This design was run with a modified .lib file in place of the original IHP SG13G2 PDK's. Gate delays, capacitances and power were changed (see the excerpt below), so these are not the results of the original IHP SG13G2. The PDK's .lef, .gds and wire RC files are unchanged.

$ cat config.mk
export PLATFORM = ihp-sg13g2
export DESIGN_NAME = watchdog_win
export DESIGN_NICKNAME = d
export VERILOG_FILES = /design/src/rtl/watchdog_win.sv
export SDC_FILE = /design/constraint.sdc
export NUM_CORES = 1
export LEC_CHECK = 0
export BUFFER_PORTS_ARGS = -buffer_cell sg13g2_buf_2
export CAP_MARGIN = 15
export CORE_ASPECT_RATIO = 0.6
export CORE_MARGIN = 20
export CORE_UTILIZATION = 45
export DETAILED_ROUTE_END_ITERATION = 7
export LIB_FILES = /design/modified/sg13g2_stdcell_typ_1p20V_25C.lib
export MAX_ROUTING_LAYER = Metal4
export PLACE_DENSITY = 0.69
export SETUP_SLACK_MARGIN = 0.1
export SYNTH_ARGS = -nofsm -noshare
export SYNTH_HDL_FRONTEND = slang
export SYNTH_SLANG_ARGS = --single-unit
$ cat constraint.sdc
create_clock -name clk -period 3.66 [get_ports clk]
set_input_delay 0.732 -clock clk [delete_from_list [all_inputs] [get_ports clk]]
set_output_delay 0.732 -clock clk [all_outputs]
set_load 0.03 [all_outputs]
$ cat src/rtl/watchdog_win.sv
// Windowed watchdog on the CSR bus: counts wdt_ce ticks, raises a reset request on timeout
// or early kick, with a pretimeout interrupt, configuration lock and latched live-count read.
module watchdog_win #(
   parameter int unsigned CNT_WIDTH   = 16,
   parameter logic [15:0] DFL_TIMEOUT = 16'h0006,
   parameter logic        DFL_EN      = 1'b0,
   parameter logic [7:0]  KICK_MAGIC  = 8'h6B
) (
   input  logic       clk,
   input  logic       rst,
   input  logic [3:0] csr_a,
   input  logic [7:0] csr_di,
   input  logic       csr_we,
   output logic [7:0] csr_do,
   input  logic       wdt_ce,
   output logic       wdt_rst,
   output logic       wdt_irq
);

   typedef enum logic [3:0] {
      ADDR_CTRL   = 4'h0,
      ADDR_TO_L   = 4'h1,
      ADDR_TO_H   = 4'h2,
      ADDR_PRE    = 4'h3,
      ADDR_WIN_L  = 4'h4,
      ADDR_WIN_H  = 4'h5,
      ADDR_KICK   = 4'h6,
      ADDR_CNT_L  = 4'h7,
      ADDR_CNT_H  = 4'h8,
      ADDR_STATUS = 4'h9
   } csr_addr_e;

   csr_addr_e addr;

   logic                 en, lock, irq_en, win_en;
   logic [CNT_WIDTH-1:0] timeout, window, elapsed;
   logic [7:0]           pretimeout, shadow;
   logic                 st_to, st_wv, st_pre;

   logic [15:0]          timeout16, window16, elapsed16;
   logic [15:0]          timeout16_wr, window16_wr;
   logic                 wr_cfg, wr_ctrl, kick_valid, kick_clear, violation;
   logic [2:0]           w1c;
   logic [CNT_WIDTH-1:0] t_eff;
   logic [CNT_WIDTH:0]   e_inc, p_ext, t_ext;
   logic                 inc, to_hit, pre_hit;

   assign addr      = csr_addr_e'(csr_a);
   assign timeout16 = 16'(timeout);
   assign window16  = 16'(window);
   assign elapsed16 = 16'(elapsed);

   assign wr_cfg     = csr_we && !lock;
   assign wr_ctrl    = wr_cfg && (addr == ADDR_CTRL);
   assign kick_valid = csr_we && (addr == ADDR_KICK) && (csr_di == KICK_MAGIC);
   assign w1c        = (csr_we && (addr == ADDR_STATUS)) ? csr_di[2:0] : '0;

   // An early kick is a violation and leaves the count running rather than restarting it
   assign violation  = kick_valid && en && win_en && (window != '0) && (elapsed < window);
   assign kick_clear = kick_valid && !violation;

   assign t_eff = (timeout == '0) ? CNT_WIDTH'(1) : timeout;
   assign t_ext = {1'b0, t_eff};
   assign e_inc = {1'b0, elapsed} + (CNT_WIDTH+1)'(1);
   assign p_ext = (CNT_WIDTH+1)'(pretimeout);

   assign inc     = en && wdt_ce && !wdt_rst && (elapsed != '1) && !kick_clear;
   assign to_hit  = inc && (e_inc == t_ext);
   assign pre_hit = inc && (pretimeout != '0) && (p_ext < t_ext) && ((e_inc + p_ext) == t_ext);

   // 16-bit staging so byte-lane writes work for any CNT_WIDTH in 8..16
   always_comb begin
      timeout16_wr = timeout16;
      window16_wr  = window16;
      if (wr_cfg && (addr == ADDR_TO_L))  timeout16_wr[7:0]  = csr_di;
      if (wr_cfg && (addr == ADDR_TO_H))  timeout16_wr[15:8] = csr_di;
      if (wr_cfg && (addr == ADDR_WIN_L)) window16_wr[7:0]   = csr_di;
      if (wr_cfg && (addr == ADDR_WIN_H)) window16_wr[15:8]  = csr_di;
   end

   always_ff @(posedge clk) begin
      if (rst) begin
         en         <= DFL_EN;
         lock       <= 1'b0;
         irq_en     <= 1'b0;
         win_en     <= 1'b0;
         timeout    <= DFL_TIMEOUT[CNT_WIDTH-1:0];
         window     <= '0;
         pretimeout <= '0;
      end else begin
         if (wr_ctrl) begin
            en     <= csr_di[0];
            lock   <= csr_di[1];
            irq_en <= csr_di[2];
            win_en <= csr_di[3];
         end
         timeout <= timeout16_wr[CNT_WIDTH-1:0];
         window  <= window16_wr[CNT_WIDTH-1:0];
         if (wr_cfg && (addr == ADDR_PRE)) pretimeout <= csr_di;
      end
   end

   always_ff @(posedge clk) begin
      if (rst) begin
         elapsed <= '0;
      end else if (!en || kick_clear) begin
         elapsed <= '0;
      end else if (inc) begin
         elapsed <= e_inc[CNT_WIDTH-1:0];
      end
   end

   always_ff @(posedge clk) begin
      if (rst) begin
         st_to   <= 1'b0;
         st_wv   <= 1'b0;
         st_pre  <= 1'b0;
         wdt_rst <= 1'b0;
         shadow  <= '0;
      end else begin
         st_to   <= to_hit    || (st_to  && !w1c[0]);
         st_wv   <= violation || (st_wv  && !w1c[1]);
         st_pre  <= pre_hit   || (st_pre && !w1c[2]);
         wdt_rst <= wdt_rst || to_hit || violation;
         if (addr == ADDR_CNT_L) shadow <= elapsed16[15:8];
      end
   end

   assign wdt_irq = st_pre && irq_en;

   always_comb begin
      csr_do = '0;
      case (addr)
         ADDR_CTRL:   csr_do = {4'b0000, win_en, irq_en, lock, en};
         ADDR_TO_L:   csr_do = timeout16[7:0];
         ADDR_TO_H:   csr_do = timeout16[15:8];
         ADDR_PRE:    csr_do = pretimeout;
         ADDR_WIN_L:  csr_do = window16[7:0];
         ADDR_WIN_H:  csr_do = window16[15:8];
         ADDR_CNT_L:  csr_do = elapsed16[7:0];
         ADDR_CNT_H:  csr_do = shadow;
         ADDR_STATUS: csr_do = {5'b00000, st_pre, st_wv, st_to};
         default:     csr_do = '0;
      endcase
   end

endmodule

$ cat ihp-sg13g2_excerpts/config.mk
# Excerpt of ihp-sg13g2/config.mk
# A value set with ?= is a default, which the design's own settings replace.
export DONT_USE_CELLS += \
sg13g2_lgcp_1 \
sg13g2_sighold \
sg13g2_slgcp_1 \
sg13g2_dfrbp_2
export IO_PLACER_V ?= Metal2
export IO_PLACER_H ?= Metal3
export CORE_MARGIN ?= 17.5
export PLACE_DENSITY ?= 0.65
export MIN_ROUTING_LAYER    ?= Metal2
export MAX_ROUTING_LAYER    ?= Metal5
$ cat ihp-sg13g2_excerpts/tech.lef
# Excerpt of ihp-sg13g2/lef/sg13g2_tech.lef
LAYER Metal1
  TYPE ROUTING ;
  DIRECTION HORIZONTAL ;
  PITCH 0.42 ;
  WIDTH 0.16 ;
END Metal1
LAYER Metal2
  TYPE ROUTING ;
  DIRECTION VERTICAL ;
  PITCH 0.48 ;
  WIDTH 0.20 ;
END Metal2
LAYER Metal3
  TYPE ROUTING ;
  DIRECTION HORIZONTAL ;
  PITCH 0.42 ;
  WIDTH 0.20 ;
END Metal3
LAYER Metal4
  TYPE ROUTING ;
  DIRECTION VERTICAL ;
  PITCH 0.48 ;
  WIDTH 0.20 ;
END Metal4
LAYER Metal5
  TYPE ROUTING ;
  DIRECTION HORIZONTAL ;
  PITCH 0.42 ;
  WIDTH 0.20 ;
END Metal5
# Excerpt of ihp-sg13g2/lef/sg13g2_stdcell.lef
SITE CoreSite
  CLASS CORE ;
  SIZE 0.48 BY 3.78 ;
END CoreSite
$ cat ihp-sg13g2_excerpts/setRC.tcl
# Excerpt of ihp-sg13g2/setRC.tcl
# Resistance in kohm and capacitance in pF, per um of wire. Final timing uses extracted values instead.
set_layer_rc -layer Metal2 -resistance 2.53519E-03 -capacitance 1.69121E-04
set_layer_rc -layer Metal3 -resistance 1.54329E-03 -capacitance 1.82832E-04
set_layer_rc -layer Metal4 -resistance 6.31424E-04 -capacitance 1.66454E-04
set_layer_rc -layer Metal5 -resistance 6.84051E-04 -capacitance 8.57431E-05
set_wire_rc -signal -resistance 2.07259E-03 -capacitance 1.73072E-04
set_wire_rc -clock -resistance 2.48603E-03 -capacitance 1.44812E-04
$ cat ihp-sg13g2_excerpts/modified/cells.lib
/* modified .lib (not the original values) */
/* Excerpt of the modified library that the flow read. Cells: for some kinds of gate, the type with
   the most total area after synthesis of run 1. Some cells of the worst setup path after synthesis
   of run 1 are included. Some of that path's arcs have their delay table, with only the index
   points near the path's slews and loads. Where several tables fit an arc's edges, the slowest sets
   its delay; tables that set no delay on this path are left out. The other tables are samples, cut
   to their first index points. Everything else is left out. */
/* /design/modified/sg13g2_stdcell_typ_1p20V_25C.lib (modified) */
library (sg13g2_stdcell_typ_1p20V_25C) {
  delay_model : table_lookup;
  capacitive_load_unit (1,pf);
  leakage_power_unit : "1pW";
  time_unit : "1ns";
  voltage_unit : "1V";
  input_threshold_pct_fall : 50;
  input_threshold_pct_rise : 50;
  nom_voltage : 1.2;
  output_threshold_pct_fall : 50;
  output_threshold_pct_rise : 50;
  slew_lower_threshold_pct_fall : 20;
  slew_lower_threshold_pct_rise : 20;
  slew_upper_threshold_pct_fall : 80;
  slew_upper_threshold_pct_rise : 80;
  power_lut_template (POWER_7x7ds1) {
    variable_1 : input_transition_time;
    variable_2 : total_output_net_capacitance;
  }
  lu_table_template (TIMING_DELAY_7x7ds1) {
    variable_1 : input_net_transition;
    variable_2 : total_output_net_capacitance;
  }
  power_lut_template (passive_POWER_7x1ds1) {
    variable_1 : input_transition_time;
  }
  cell (sg13g2_a21oi_1) {
    area : 9.072;
    cell_leakage_power : 165.992;
    pin (Y) {
      direction : "output";
      function : "!((A1*A2)+B1)";
      internal_power () {
        related_pin : "B1";
        rise_power (POWER_7x7ds1) {
          index_1 ("0.0186, 0.0966, 0.174");
          index_2 ("0.001, 0.0234, 0.039");
          values ( \
            "0.00189611, 0.00227442, 0.00223953", \
            "0.00184585, 0.00206401, 0.00210462", \
            "0.00197606, 0.00199928, 0.00204959" \
          );
        }
      }
    }
    pin (A1) {
      direction : "input";
      capacitance : 0.00349615;
      rise_capacitance : 0.00346367;
      fall_capacitance : 0.00352863;
    }
    pin (A2) {
      direction : "input";
      capacitance : 0.00353741;
      rise_capacitance : 0.00359115;
      fall_capacitance : 0.00348367;
    }
    pin (B1) {
      direction : "input";
      capacitance : 0.00333882;
      rise_capacitance : 0.00342061;
      fall_capacitance : 0.00325704;
    }
  }
  cell (sg13g2_a22oi_1) {
    area : 10.8486;
    pin (Y) {
      direction : "output";
      function : "!((A1*A2)+(B1*B2))";
      timing () {
        related_pin : "A2";
        timing_sense : negative_unate;
        timing_type : combinational;
        when : "(A1 * B1)";
        cell_fall (TIMING_DELAY_7x7ds1) {
          index_1 ("0.0966, 0.174, 0.3294, 0.6408");
          index_2 ("0.001, 0.0234");
          values ( \
            "0.0895711, 0.20598", \
            "0.112984, 0.243212", \
            "0.146441, 0.304784", \
            "0.193151, 0.402067" \
          );
        }
      }
    }
    pin (A1) {
      direction : "input";
      capacitance : 0.00360019;
      rise_capacitance : 0.00357346;
      fall_capacitance : 0.00362691;
    }
    pin (A2) {
      direction : "input";
      capacitance : 0.003591;
      rise_capacitance : 0.00365059;
      fall_capacitance : 0.00353142;
    }
    pin (B1) {
      direction : "input";
      capacitance : 0.00352393;
      rise_capacitance : 0.00368306;
      fall_capacitance : 0.00336481;
    }
    pin (B2) {
      direction : "input";
      capacitance : 0.00349785;
      rise_capacitance : 0.0035714;
      fall_capacitance : 0.00342432;
    }
  }
  cell (sg13g2_and2_1) {
    area : 9.072;
    cell_leakage_power : 261.459;
    pin (X) {
      direction : "output";
      function : "(A*B)";
      timing () {
        related_pin : "A";
        timing_sense : positive_unate;
        timing_type : combinational;
        cell_rise (TIMING_DELAY_7x7ds1) {
          index_1 ("0.0186, 0.0966");
          index_2 ("0.001, 0.0234, 0.039");
          values ( \
            "0.0908276, 0.185062, 0.244935", \
            "0.134927, 0.230496, 0.290265" \
          );
        }
      }
    }
    pin (A) {
      direction : "input";
      capacitance : 0.00200862;
      rise_capacitance : 0.00201005;
      fall_capacitance : 0.00200718;
    }
    pin (B) {
      direction : "input";
      capacitance : 0.00200353;
      rise_capacitance : 0.00204571;
      fall_capacitance : 0.00196136;
    }
  }
  cell (sg13g2_buf_1) {
    area : 7.2576;
    cell_leakage_power : 169.888;
    pin (X) {
      direction : "output";
      function : "A";
      timing () {
        related_pin : "A";
        timing_sense : positive_unate;
        timing_type : combinational;
        cell_rise (TIMING_DELAY_7x7ds1) {
          index_1 ("0.174, 0.3294");
          index_2 ("0.001, 0.0234, 0.039");
          values ( \
            "0.168137, 0.276662, 0.347236", \
            "0.215311, 0.32838, 0.398821" \
          );
        }
        cell_fall (TIMING_DELAY_7x7ds1) {
          index_1 ("0.0186, 0.0966, 0.174");
          index_2 ("0.001, 0.0234, 0.039");
          values ( \
            "0.0853712, 0.174783, 0.231294", \
            "0.13848, 0.23026, 0.286878", \
            "0.170782, 0.264812, 0.321606" \
          );
        }
      }
    }
    pin (A) {
      direction : "input";
      capacitance : 0.00176544;
      rise_capacitance : 0.00178833;
      fall_capacitance : 0.00174256;
    }
  }
  cell (sg13g2_dfrbpq_1) {
    area : 48.9888;
    cell_leakage_power : 520.726;
    pin (Q) {
      direction : "output";
      function : "IQ";
      timing () {
        related_pin : "CLK";
        timing_sense : non_unate;
        timing_type : rising_edge;
        cell_rise (TIMING_DELAY_7x7ds1) {
          index_1 ("0.0186, 0.0966");
          index_2 ("0.001, 0.0234, 0.039");
          values ( \
            "0.17038, 0.241496, 0.28871", \
            "0.211332, 0.283075, 0.330416" \
          );
        }
      }
    }
    pin (CLK) {
      direction : "input";
      capacitance : 0.00296356;
      rise_capacitance : 0.0031772;
      fall_capacitance : 0.0027143;
      internal_power () {
        rise_power (passive_POWER_7x1ds1) {
          index_1 ("0.0186, 0.0966");
          values ( \
            "0.0132562, 0.0127926" \
          );
        }
      }
    }
    pin (D) {
      direction : "input";
      capacitance : 0.00151899;
      rise_capacitance : 0.0015082;
      fall_capacitance : 0.0015298;
    }
    pin (RESET_B) {
      direction : "input";
      capacitance : 0.00544273;
      rise_capacitance : 0.00545335;
      fall_capacitance : 0.00543387;
    }
    ff (IQ,IQN) {
      clear : "RESET_B'";
      clocked_on : "CLK";
      next_state : "D";
    }
  }
  cell (sg13g2_inv_1) {
    area : 5.4432;
    cell_leakage_power : 120.336;
    pin (Y) {
      direction : "output";
      function : "!(A)";
      timing () {
        related_pin : "A";
        timing_sense : negative_unate;
        timing_type : combinational;
        cell_rise (TIMING_DELAY_7x7ds1) {
          index_1 ("0.0186, 0.0966");
          index_2 ("0.001, 0.0234, 0.039");
          values ( \
            "0.0217986, 0.0899907, 0.135825", \
            "0.0422234, 0.135022, 0.182683" \
          );
        }
      }
    }
    pin (A) {
      direction : "input";
      capacitance : 0.00318287;
      rise_capacitance : 0.00324031;
      fall_capacitance : 0.00312544;
    }
  }
  cell (sg13g2_mux2_1) {
    area : 18.144;
    cell_leakage_power : 408.923;
    pin (X) {
      direction : "output";
      function : "(!S*A0)+(S*A1)";
      timing () {
        related_pin : "A0";
        timing_sense : positive_unate;
        timing_type : combinational;
        cell_rise (TIMING_DELAY_7x7ds1) {
          index_1 ("0.0186, 0.0966, 0.174");
          index_2 ("0.001, 0.0234, 0.039");
          values ( \
            "0.118199, 0.223855, 0.290267", \
            "0.171331, 0.277485, 0.344041", \
            "0.207488, 0.314977, 0.381748" \
          );
        }
      }
    }
    pin (A0) {
      direction : "input";
      capacitance : 0.00219663;
      rise_capacitance : 0.00223018;
      fall_capacitance : 0.00216308;
    }
    pin (A1) {
      direction : "input";
      capacitance : 0.00227884;
      rise_capacitance : 0.00231225;
      fall_capacitance : 0.00224543;
    }
    pin (S) {
      direction : "input";
      capacitance : 0.00398974;
      rise_capacitance : 0.00402631;
      fall_capacitance : 0.00395318;
    }
  }
  cell (sg13g2_nand2_1) {
    area : 7.2576;
    cell_leakage_power : 151.929;
    pin (Y) {
      direction : "output";
      function : "!(A*B)";
      internal_power () {
        related_pin : "B";
        rise_power (POWER_7x7ds1) {
          index_1 ("0.0186, 0.0966, 0.174");
          index_2 ("0.001, 0.0234, 0.039");
          values ( \
            "0.00214833, 0.00231082, 0.00228364", \
            "0.00198032, 0.00216089, 0.00216662", \
            "0.00210844, 0.00209298, 0.00213385" \
          );
        }
      }
    }
    pin (A) {
      direction : "input";
      capacitance : 0.00282821;
      rise_capacitance : 0.00286909;
      fall_capacitance : 0.00278734;
    }
    pin (B) {
      direction : "input";
      capacitance : 0.00291856;
      rise_capacitance : 0.00303411;
      fall_capacitance : 0.002803;
    }
  }
  cell (sg13g2_nand3_1) {
    area : 9.072;
    pin (Y) {
      direction : "output";
      function : "!(A*B*C)";
      timing () {
        related_pin : "A";
        timing_sense : negative_unate;
        timing_type : combinational;
        cell_rise (TIMING_DELAY_7x7ds1) {
          index_1 ("0.0186, 0.0966");
          index_2 ("0.0234, 0.039");
          values ( \
            "0.100114, 0.148541", \
            "0.148252, 0.198237" \
          );
        }
      }
    }
    pin (A) {
      direction : "input";
      capacitance : 0.00282217;
      rise_capacitance : 0.00285743;
      fall_capacitance : 0.00278692;
    }
    pin (B) {
      direction : "input";
      capacitance : 0.0029493;
      rise_capacitance : 0.00305261;
      fall_capacitance : 0.00284599;
    }
    pin (C) {
      direction : "input";
      capacitance : 0.00291959;
      rise_capacitance : 0.00303825;
      fall_capacitance : 0.00280093;
    }
  }
  cell (sg13g2_nor2_1) {
    area : 7.2576;
    cell_leakage_power : 122.727;
    pin (Y) {
      direction : "output";
      function : "!(A+B)";
    }
    pin (A) {
      direction : "input";
      capacitance : 0.00316231;
      rise_capacitance : 0.00313267;
      fall_capacitance : 0.00319195;
    }
    pin (B) {
      direction : "input";
      capacitance : 0.00303582;
      rise_capacitance : 0.00311248;
      fall_capacitance : 0.00295915;
    }
  }
  cell (sg13g2_nor3_1) {
    area : 9.072;
    pin (Y) {
      direction : "output";
      function : "!(A+B+C)";
      timing () {
        related_pin : "B";
        timing_sense : negative_unate;
        timing_type : combinational;
        cell_rise (TIMING_DELAY_7x7ds1) {
          index_1 ("0.0966, 0.174");
          index_2 ("0.001, 0.0234");
          values ( \
            "0.0955181, 0.295905", \
            "0.111299, 0.321882" \
          );
        }
      }
    }
    pin (A) {
      direction : "input";
      capacitance : 0.00313142;
      rise_capacitance : 0.00308894;
      fall_capacitance : 0.00317389;
    }
    pin (B) {
      direction : "input";
      capacitance : 0.00314315;
      rise_capacitance : 0.00313316;
      fall_capacitance : 0.00315316;
    }
    pin (C) {
      direction : "input";
      capacitance : 0.00301471;
      rise_capacitance : 0.00309523;
      fall_capacitance : 0.00293419;
    }
  }
  cell (sg13g2_o21ai_1) {
    area : 9.072;
    cell_leakage_power : 151.968;
    pin (Y) {
      direction : "output";
      function : "!((A1+A2)*B1)";
      timing () {
        related_pin : "A1";
        timing_sense : negative_unate;
        timing_type : combinational;
        cell_rise (TIMING_DELAY_7x7ds1) {
          index_1 ("0.0186, 0.0966");
          index_2 ("0.001, 0.0234");
          values ( \
            "0.0688467, 0.230336", \
            "0.0982087, 0.263713" \
          );
        }
      }
    }
    pin (A1) {
      direction : "input";
      capacitance : 0.00273096;
      rise_capacitance : 0.00280599;
      fall_capacitance : 0.00265593;
    }
    pin (A2) {
      direction : "input";
      capacitance : 0.00270589;
      rise_capacitance : 0.00285731;
      fall_capacitance : 0.00255446;
    }
    pin (B1) {
      direction : "input";
      capacitance : 0.0025998;
      rise_capacitance : 0.00267269;
      fall_capacitance : 0.00252691;
    }
  }
  cell (sg13g2_or2_1) {
    area : 9.072;
    cell_leakage_power : 180.385;
    pin (X) {
      direction : "output";
      function : "(A+B)";
      timing () {
        related_pin : "A";
        timing_sense : positive_unate;
        timing_type : combinational;
        cell_rise (TIMING_DELAY_7x7ds1) {
          index_1 ("0.0186, 0.0966");
          index_2 ("0.001, 0.0234, 0.039");
          values ( \
            "0.0563667, 0.122341, 0.165774", \
            "0.0935304, 0.160028, 0.203514" \
          );
        }
      }
    }
    pin (A) {
      direction : "input";
      capacitance : 0.00278969;
      rise_capacitance : 0.00277901;
      fall_capacitance : 0.00280035;
    }
    pin (B) {
      direction : "input";
      capacitance : 0.00259575;
      rise_capacitance : 0.00265432;
      fall_capacitance : 0.00253716;
    }
  }
  cell (sg13g2_tiehi) {
    area : 7.2576;
    cell_leakage_power : 70.8406;
    pin (L_HI) {
      direction : "output";
      function : "1";
    }
  }
  cell (sg13g2_xnor2_1) {
    area : 14.5152;
    cell_leakage_power : 243.459;
    pin (Y) {
      direction : "output";
      function : "!(A^B)";
      timing () {
        related_pin : "A";
        timing_sense : non_unate;
        timing_type : combinational;
        cell_rise (TIMING_DELAY_7x7ds1) {
          index_1 ("0.0186, 0.0966");
          index_2 ("0.001, 0.0234");
          values ( \
            "0.101177, 0.346732", \
            "0.152404, 0.406564" \
          );
        }
      }
    }
    pin (A) {
      direction : "input";
      capacitance : 0.00517205;
      rise_capacitance : 0.00520258;
      fall_capacitance : 0.00514151;
    }
    pin (B) {
      direction : "input";
      capacitance : 0.00468125;
      rise_capacitance : 0.00470084;
      fall_capacitance : 0.00466165;
    }
  }
}
Results with the modified .lib:
# Use of the excerpt's cells after synthesis of run 1
[synth_cell_usage] cell_type="dfrbpq_1" count=72 area_um2=3527.2
[synth_cell_usage] cell_type="nand2_1" count=135 area_um2=979.8
[synth_cell_usage] cell_type="a21oi_1" count=78 area_um2=707.6
[synth_cell_usage] cell_type="xnor2_1" count=43 area_um2=624.2
[synth_cell_usage] cell_type="buf_1" count=71 area_um2=515.3
[synth_cell_usage] cell_type="o21ai_1" count=49 area_um2=444.5
[synth_cell_usage] cell_type="and2_1" count=38 area_um2=344.7
[synth_cell_usage] cell_type="a22oi_1" count=31 area_um2=336.3
[synth_cell_usage] cell_type="nand3_1" count=32 area_um2=290.3
[synth_cell_usage] cell_type="nor2_1" count=34 area_um2=246.8
[synth_cell_usage] cell_type="mux2_1" count=13 area_um2=235.9
[synth_cell_usage] cell_type="nor3_1" count=24 area_um2=217.7
[synth_cell_usage] cell_type="inv_1" count=34 area_um2=185.1
[synth_cell_usage] cell_type="or2_1" count=8 area_um2=72.6
[synth_cell_usage] cell_type="tiehi" count=1 area_um2=7.3
[synth_cell_usage] cell_type="other types (23)" count=164 area_um2=2135.5
[synth_cell_usage] cell_type="total" count=827 area_um2=10870.7

# Cell delays on the worst setup path before layout of run 1
# No wires, ideal clock.
[synth_launch] path_kind="in2out" input_arrival_ns=0.7320
[synth_path_arcs] cell_type="buf_1" arc="A -> X" edge_in_out="fall -> fall" input_slew_ns=0.0000 fanout=8 load_cap_pF=0.0234 arc_delay_ns=0.1616 t_out_ns=0.8936
[synth_path_arcs] cell_type="buf_1" arc="A -> X" edge_in_out="fall -> fall" input_slew_ns=0.1293 fanout=10 load_cap_pF=0.0304 arc_delay_ns=0.2704 t_out_ns=1.1641
[synth_path_arcs] cell_type="nor3_1" arc="B -> Y" edge_in_out="fall -> rise" input_slew_ns=0.1648 fanout=5 load_cap_pF=0.0163 arc_delay_ns=0.2525 t_out_ns=1.4166
[synth_path_arcs] cell_type="buf_1" arc="A -> X" edge_in_out="rise -> rise" input_slew_ns=0.2432 fanout=10 load_cap_pF=0.0316 arc_delay_ns=0.3366 t_out_ns=1.7533
[synth_path_arcs] cell_type="a22oi_1" arc="A2 -> Y" edge_in_out="rise -> fall" input_slew_ns=0.2234 fanout=1 load_cap_pF=0.0028 arc_delay_ns=0.1347 t_out_ns=1.8880
[synth_path_arcs] cell_type="nand3_1" arc="A -> Y" edge_in_out="fall -> rise" input_slew_ns=0.0947 fanout=1 load_cap_pF=0.0300 arc_delay_ns=0.1682 t_out_ns=2.0562
[synth_capture] t_arrival_ns=2.0562 required_time_ns=2.9280 path_slack_ns=0.8718

Results with the modified .lib:
==> qor.txt, run 1 <==
Critical Path Fanout Max: 8
share of layout cells above drive strength 1: 6.08%
Via-to-Cell Ratio: 6.53
maxcap violations: 0
Top FF cell, synth: dfrbpq_1
wire per inst: 29.3 um
die width: 241 um
WP data required: 3.98 ns
GRT Util Overall: 12.6%
P_leak: 0.973 uW
Slew HR: 72.2%
Arr. time, crit path: 3.46 ns
period utilization: 85.9%
Distinct cells, synth: 38
# H-tree levels: 4
status: complete, but fails checks
clock root cell: buf_8
fin. max-slew vios: 0
Setup Buffers After CTS: 0
Place WS: 0.526 ns
GPL Wtd Cong: 0.742
placed wire-length estimate: 21.0 mm
Port Buffer Count: 25
floorplan die height: 160 um
Num Clock Sinks: 72
Peak VDD IR: 0.00557 V
Clk Latency, worst-skew pair: 0.46 ns
sequential area share after synthesis: 32.4%
Reg clk slew, reported paths: 0.05 ns
Core Area: 23500 sq um
First-pass DRT Iterations: 5
Starting Density: 46.4%
RSZ-0062 raised after global routing: no
post-synthesis area per instance: 13.1 sq um
Gates resized, CTS repair: 0
total number of vias: 5899
CTS max path bufs: 2
num ports: 26
Clock Skews: 0.00600 ns
# setup viols final: 0
drc violations: 0
failing checks: max-fanout violations
Startpoint Class: flip-flop
kind of end point of the critical path: flip-flop
# hold bufs at CTS: 0
Die Footprint: 38600 sq um
Cell Area, Synth: 10900 sq um
max-fanout violation count: 1
setup TNS: 0 ns
Num CTS Buffers: 17
Seq cells post-synth: 72
largest net degree at the start of global routing: 17
Post-Synthesis Cells: 827
Syn-to-layout area delta: 8.34%
DRT Wirelength: 26.5 mm
Worst Max-Slew Pin Slew: 0.698 ns
fmax: 318 MHz
FP Rows: 31
crit path kind: reg -> reg
Power Density: 198 nW/um^2
Final #Nets: 914
FF-to-FF path depth: 11
Routed Antenna Nets: 0
Tapcell Cnt: 0
initial antenna violation count: 0
vias in the first global route: 5993
synth warn: 1
Setup WS post-layout: 0.518 ns
CTS tree: built
first-pass GRT wire length: 40.5 mm
Tmin final: 3.14 ns
Ant. Diodes: 0
worst hold path type: reg -> reg
Initial DRC Count: 523
Worst Hold Depth: 2
final hold vios: 0
grt total ovfl: 0
layout by cell type (no fill, tap or decap), drive strengths merged:
| master | n |
|---|---|
| nor4 | 18 |
| nand4 | 13 |
| nor2b | 26 |
| and4 | 5 |
| nand3b | 7 |
| nand3 | 32 |
| nor3 | 24 |
| tiehi | 72 |
| dfrbpq | 72 |
| a21o | 4 |
| or2 | 8 |
| nand2 | 135 |
| buf | 93 |
| or4 | 2 |
| nor2 | 34 |
| xnor2 | 43 |
| nand2b | 23 |
| a221oi | 21 |
| a22oi | 31 |
| and2 | 39 |
| or3 | 1 |
| inv | 43 |
| o21ai | 49 |
| xor2 | 11 |
| mux2 | 13 |
| and3 | 4 |
| a21oi | 81 |
synthesized netlist by cell type (3+ instances only):
library cell | n | area [sq um]
nand2_1 | 135 | 980
a21oi_1 | 78 | 708
dfrbpq_1 | 72 | 3530
buf_1 | 71 | 515
o21ai_1 | 49 | 445
xnor2_1 | 43 | 624
and2_1 | 38 | 345
inv_1 | 34 | 185
nor2_1 | 34 | 247
nand3_1 | 32 | 290
a22oi_1 | 31 | 336
nor2b_1 | 26 | 236
nor3_1 | 24 | 218
a221oi_1 | 21 | 305
nand2b_1 | 21 | 191
nor4_1 | 16 | 174
buf_8 | 13 | 307
mux2_1 | 13 | 236
nand4_1 | 13 | 142
xor2_1 | 11 | 160
buf_2 | 8 | 72.6
or2_1 | 8 | 72.6
nand3b_1 | 7 | 88.9
a21o_1 | 4 | 50.8
and3_1 | 4 | 50.8
a21oi_2 | 3 | 43.5
and4_1 | 3 | 43.5
registers in the layout, indices dropped and copies added (netlist names), 8 cells and up:
register and cells:
timeout 16, shadow 8, elapsed 16, window 16, pretimeout 8
worst max-delay path, cell delays in order (launching register included):
cell	delay, ns
dfrbpq_1	0.27
and3_1	0.29
a221oi_1	0.39
a21oi_2	0.17
a221oi_1	0.32
a221oi_1	0.34
a221oi_1	0.34
buf_1	0.33
a21oi_2	0.12
nor4_2	0.16
nand4_1	0.15
o21ai_1	0.12
logic make-up (layout without fill, tap and decap cells):
kind of cell | Yosys count | after routing | share of synthesized area (%)
xor+xnor | 54 | 54 | 7.21
buf+inv | 130 | 136 | 11.0
mux | 13 | 13 | 2.17
flops | 72 | 72 | 32.4
simple gates | 371 | 371 | 29.8
compound gates | 186 | 186 | 17.4
other cells | 1 | 72 | 0.0668
routing by layer:
metal   share of wire [%]  wire length [um]  GRT usage [%]
Metal3                 54             14300           17.9
Metal5                  0                 0              -
Metal4                3.0               802         0.0453
Metal2                 43             11400           18.4
area by class of cell:
cell class	instances	area [sq um]
clock inverters	8	43.5
tie cells	72	523
repair buffers	76	599
inverters	35	192
multi-input cells	624	6150
fillers	1410	11700
flip-flops and latches	72	3530
clock buffers	17	749
final timing paths:
kind,from,to,slack (ns)
worst min register to register,lock,lock,0.35
worst max-delay path,elapsed[2],st_pre,0.52
worst min-delay path,lock,lock,0.35
worst max register to register,elapsed[2],st_pre,0.52
metrics by stage:
| stage | cell area (sq um) | power, uW | hold slack (ns) | utilization [%] | std cells |
|---|---|---|---|---|---|
| 2_1_floorplan | 11400 | 1370 | 0.299 | - | 898 |
| 3_3_place_gp | 11000 | 1390 | 0.349 | 46.8 | 879 |
| 3_5_place_dp | 11000 | 1390 | 0.350 | 46.8 | 879 |
| 4_1_cts | 11800 | 2340 | 0.365 | 50.2 | 904 |
| 5_1_grt | 11800 | 2380 | 0.388 | 50.2 | 904 |
| 6_report | 11800 | 2330 | 0.353 | 50.2 | 904 |
report_power, final:
group / total [uW] / internal, uW / switching, uW
combinational: 96.3 / 29.3 / 66.9
sequential: 1280 / 1270 / 7.26
clock: 956 / 682 / 273
total: 2330 / 1990 / 347
Note: power is estimated with default switching activity, not from simulation.
==> run 2: changes to the inputs <==
Settings changed: REMOVE_ABC_BUFFERS set to 1.
Results with the modified .lib:
==> qor.txt, run 2 (synthesis gave the netlist of run 1 again) <==
num ports: 26 (unchanged)
# hold bufs at CTS: 0 (unchanged)
Routed Antenna Nets: 0 (unchanged)
RSZ-0062 raised after global routing: no
Ant. Diodes: 0 (unchanged)
FP Rows: 31 (unchanged)
maxcap violations: 0 (unchanged)
Seq pwr share: 55.0% (about the same)
share of layout cells above drive strength 1: 6.18% (+0.097 points)
Gates resized, CTS repair: 0 (unchanged)
CTS max path bufs: 2 (unchanged)
switching share of total power: 14.8% (-0.097 points)
largest net degree at the start of global routing: 17 (unchanged)
final hold vios: 0 (unchanged)
First-pass DRT Iterations: 5 (unchanged)
Critical Path Fanout Max: 8 (unchanged)
Port Buffer Count: 25 (unchanged)
Final #Nets: 916 (+0.22%)
fin. max-slew vios: 0 (unchanged)
Worst path max stage delay: 0.58 ns (+0.19 ns)
Metal2 wire length: 11.5 mm (+0.76%)
Power Density: 198 nW/um^2 (-0.22%)
top flop regs: elapsed x16, timeout x16, window x16
DRT Wirelength: 27.2 mm (+2.7%)
max-fanout violation count: 1 (unchanged)
Num CTS Buffers: 17 (unchanged)
status: complete, but fails checks
Critical path buffers and inverters: 1 (unchanged)
vias in the first global route: 5912 (-1.4%)
logic gate share of total power: 4.2% (about the same)
Syn-to-layout area delta: 8.49%
failing checks: max-fanout violations
CTS tree: built
wire per inst: 30.0 um (+2.5%)
Switch Pwr: 345 uW (-0.73%)
die width: 241 um (unchanged)
Core Area: 23500 sq um (unchanged)
commonest non-fill, non-tap cells in the layout: nand2_1, a21oi_1, dfrbpq_1, tiehi, buf_1
period utilization: 91.2% (+5.4 points)
Arr. time, crit path: 3.65 ns (+0.19 ns)
worst hold path type: reg -> reg
Tmin final: 3.34 ns (+0.196 ns)
cells along the critical path: and4_2 -> buf_2 -> and3_1 -> xnor2_1 -> xor2_1 -> nor3_1 -> nand4_1 -> nor3_1 -> nand3_1 -> a21oi_1
Clk pwr share: 40.8% (about the same)
Setup Buffers After CTS: 0 (unchanged)
floorplan die height: 160 um (unchanged)
Num Clock Sinks: 72 (unchanged)
initial antenna violation count: 0 (unchanged)
Clk Latency, worst-skew pair: 0.47 ns (about the same)
Internal: 1990 uW (about the same)
Metal4 WL: 842 um (+5.0%)
crit path kind: reg -> reg
Reg clk slew, reported paths: 0.05 ns (about the same)
Via-to-Cell Ratio: 6.42 (-1.6%)
P_leak: 0.968 uW (-0.49%)
GPL Wtd Cong: 0.682 (-8.1%)
Peak VDD IR: 0.00494 V (-11%)
WP data required: 3.98 ns (about the same)
first-pass GRT wire length: 40.5 mm (+0.16%)
Worst Max-Slew Pin Slew: 0.601 ns (-0.0973 ns)
Slew HR: 76.0% (+3.9 points)
Clock Skews: 0.00836 ns (+0.00236 ns)
Total Power: 2330 uW (about the same)
setup TNS: 0 ns (unchanged)
commonest non-fill, non-tap cell in the layout: nand2_1
placed wire-length estimate: 21.5 mm (+2.4%)
Initial DRC Count: 512 (-2.1%)
Worst path top cell family by delay: simple AND/OR/NAND/NOR gates
GRT Util Overall: 12.8% (+0.21 points)
Die Footprint: 38600 sq um (unchanged)
# H-tree levels: 4 (unchanged)
total number of vias: 5819 (-1.4%)
clock root cell: buf_8
fmax: 300 MHz (-5.9%)
Startpoint Class: flip-flop
Tapcell Cnt: 0 (unchanged)
Starting Density: 46.4% (unchanged)
# setup viols final: 0 (unchanged)
routed wl Metal3: 14.9 mm (+4.1%)
drc violations: 0 (unchanged)
CP most frequent cell: nor3_1
grt total ovfl: 0 (unchanged)
kind of end point of the critical path: flip-flop
CP max-delay cell: xnor2_1
## run 2: area by class of cell
type / count / area (sq um)
inverter: 35 / 192
clock inverter: 8 / 43.5
timing repair buffer: 78 / 615
sequential: 72 / 3530
fill: 1445 / 11700
tie: 72 / 523
clock buffer: 17 / 749
multi-input combinational: 624 / 6150
## run 2: power groups by stage
stage / combinational (uW) / clock [uW] / sequential, uW
floorplan: 48.8 / 0 / 1300
detailed placement: 92.8 / 0 / 1300
CTS: 93.4 / 964 / 1280
global route: 106 / 995 / 1280
global placement: 92.3 / 0 / 1300
finish: 97.8 / 952 / 1280
## run 2: tightest hold or removal path: stages (launching register included)
cell	delay, ns
dfrbpq_1	0.22
a21oi_1	0.06
nor2_1	0.03
## run 2: through the flow
step / std cells / instance area, sq um / utilization (%) / setup WS (ns) / hold slack (ns)
after detailed placement: 881 / 11000 / 46.9 / 0.472 / 0.331
after floorplan: 803 / 10400 / - / 0.908 / 0.298
after global routing: 906 / 11800 / 50.3 / 0.157 / 0.376
after global placement: 881 / 11000 / 46.9 / 0.506 / 0.330
after CTS: 906 / 11800 / 50.3 / 0.435 / 0.347
final: 906 / 11800 / 50.3 / 0.321 / 0.349
## run 2: final timing paths
path	slack, ns	to	from	cells past startpoint
setup / recovery	0.32	wdt_rst	elapsed[1]	10
hold / removal	0.35	lock	lock	2
setup reg to reg	0.32	wdt_rst	elapsed[1]	10
hold reg to reg	0.35	lock	lock	2
## run 2: layer usage
layer	track usage (%)	share of wire [%]
Metal5	-	0
Metal3	18.5	55
Metal4	0	3.1
Metal2	18.4	42
==> run 3: changes to the inputs <==
Clock period 3.66 ns to 4.07 ns, I/O delays scaled along.
Results with the modified .lib:
==> qor.txt, run 3 (synthesis gave the netlist of run 1 again) <==
Worst path max stage delay: 0.59 ns (about the same)
Initial DRC Count: 486 (-5.1%)
WP data required: 4.38 ns (+0.40 ns)
largest net degree at the start of global routing: 17 (unchanged)
Core Area: 23500 sq um (unchanged)
Port Buffer Count: 25 (unchanged)
num ports: 26 (unchanged)
Slew HR: 74.1% (-1.9 points)
Total Power: 2100 uW (-9.8%)
Worst Hold Depth: 2 (unchanged)
GPL Wtd Cong: 0.652 (-4.5%)
RSZ-0062 raised after global routing: no
# setup viols final: 0 (unchanged)
wire per inst: 30.0 um (-0.14%)
Clock Skews: 0.00494 ns (-0.00342 ns)
CP most frequent cell: nor3_1
Via-to-Cell Ratio: 6.53 (+1.7%)
Metal4 WL: 1.35 mm (+60%)
CTS tree: built
setup TNS: 0 ns (unchanged)
clock root cell: buf_8
Reg clk slew, reported paths: 0.05 ns (about the same)
# hold bufs at CTS: 0 (unchanged)
Syn-to-layout area delta: 8.21%
grt total ovfl: 0 (unchanged)
Power Density: 179 nW/um^2 (-9.5%)
P_leak: 0.978 uW (+0.96%)
Setup Buffers After CTS: 0 (unchanged)
Worst Max-Slew Pin Slew: 0.648 ns (+0.0475 ns)
Critical Path Fanout Max: 8 (unchanged)
share of layout cells above drive strength 1: 6.10% (-0.083 points)
final hold vios: 0 (unchanged)
GRT Util Overall: 12.9% (+0.031 points)
max-fanout violation count: 1 (unchanged)
hold endpoint: lock
Setup WS post-layout: 0.673 ns (+0.352 ns)
CP max-delay cell: xnor2_1
Gates resized, CTS repair: 0 (unchanged)
Peak VDD IR: 0.00404 V (-18%)
Ant. Diodes: 0 (unchanged)
maxcap violations: 0 (unchanged)
Starting Density: 46.4% (unchanged)
Startpoint Class: flip-flop
Place WS: 0.779 ns (+0.307 ns)
reg2reg end: wdt_rst
vias in the first global route: 5970 (+0.98%)
first-pass GRT wire length: 41.0 mm (+1.1%)
R2R Setup Slk: 0.67 ns (+0.35 ns)
post-route cell area: 11800 sq um (-0.26%)
cells along the critical path: and4_2 -> buf_1 -> and3_1 -> xnor2_1 -> xor2_1 -> nor3_1 -> nand4_1 -> nor3_1 -> nand3_1 -> a21oi_1
First-pass DRT Iterations: 5 (unchanged)
Clk Latency, worst-skew pair: 0.47 ns (about the same)
CTS max path bufs: 2 (unchanged)
crit path kind: reg -> reg
worst hold path type: reg -> reg
DRT Wirelength: 27.0 mm (-0.58%)
FP Rows: 31 (unchanged)
die width: 241 um (unchanged)
Num Clock Sinks: 72 (unchanged)
post-layout util: 50.2% (-0.13 points)
commonest non-fill, non-tap cells in the layout: nand2_1, a21oi_1, dfrbpq_1, tiehi, o21ai_1
failing checks: max-fanout violations
Arr. time, crit path: 3.70 ns (+0.05 ns)
Die Footprint: 38600 sq um (unchanged)
Hold Startpoint: lock
status: complete, but fails checks
Final #Nets: 912 (-0.44%)
routed wl Metal3: 14.4 mm (-3.0%)
initial antenna violation count: 0 (unchanged)
kind of end point of the critical path: flip-flop
worst r2r src: elapsed[2]
Metal2 wire length: 11.3 mm (-1.8%)
period utilization: 83.5% (-7.8 points)
placed wire-length estimate: 21.0 mm (-2.2%)
highest metal used: Metal4
# H-tree levels: 4 (unchanged)
Routed Antenna Nets: 0 (unchanged)
fmax: 294 MHz (-1.7%)
DP Area: 11000 sq um (-0.28%)
Tmin final: 3.40 ns (+0.0584 ns)
FF-to-FF path depth: 10 (unchanged)
fin. max-slew vios: 0 (unchanged)
Num CTS Buffers: 17 (unchanged)
total number of vias: 5891 (+1.2%)
floorplan die height: 160 um (unchanged)
commonest non-fill, non-tap cell in the layout: nand2_1
Tapcell Cnt: 0 (unchanged)
drc violations: 0 (unchanged)
top flop regs: elapsed x16, timeout x16, window x16
[run 3: cell types whose count changed in the layout (fill, tap and decap cells not counted)]
cell	delta
buf_1	-3
buf_2	-1
[run 3: routing by layer]
layer	GRT usage, %	up-vias
Metal1	-	2917
Metal2	18.6	2736
Metal3	18.3	238
Metal4	0.170	0
Metal5	-	-
[run 3: report_power, final]
group / internal, uW / switching (uW)
Combinational: 26.1 / 60.2
Sequential: 1150 / 6.52
Clock: 613 / 251
[run 3: how the worst max path moves through the flow]
stage / from / to / slack (ns) / depth (start not counted)
2_1_floorplan: elapsed[0] / st_pre / 1.32 / 10
3_5_place_dp: elapsed[0] / st_pre / 0.78 / 12
4_1_cts: elapsed[0] / st_pre / 0.74 / 12
5_1_grt: elapsed[2] / wdt_rst / 0.49 / 10
6_report: elapsed[2] / wdt_rst / 0.67 / 10
3_3_place_gp: csr_a[2] / csr_do[7] / 0.81 / 7
[run 3: area by class of cell]
cell class | instances | area [sq um]
Multi-Input combinational cell | 624 | 6150
Fill cell | 1412 | 11700
Tie cell | 72 | 523
Clock buffer | 17 | 749
Inverter | 35 | 192
Sequential cell | 72 | 3530
Clock inverter | 8 | 43.5
Timing Repair Buffer | 74 | 584
[run 3: metrics by stage]
step                hold slack (ns)  cells
floorplan                     0.298    803
global placement              0.327    877
detailed placement            0.329    877
CTS                           0.344    902
global route                  0.366    902
finish                        0.348    902
[run 3: critical path, delay by kind of cell (launching register included)]
kind	cells	cell delay (ns)
and+or+nand+nor	6	1.57
AOI/OAI and AO/OA	1	0.15
DFF	1	0.31
xor gates and xnor gates	2	0.95
buffers and inverters	1	0.25
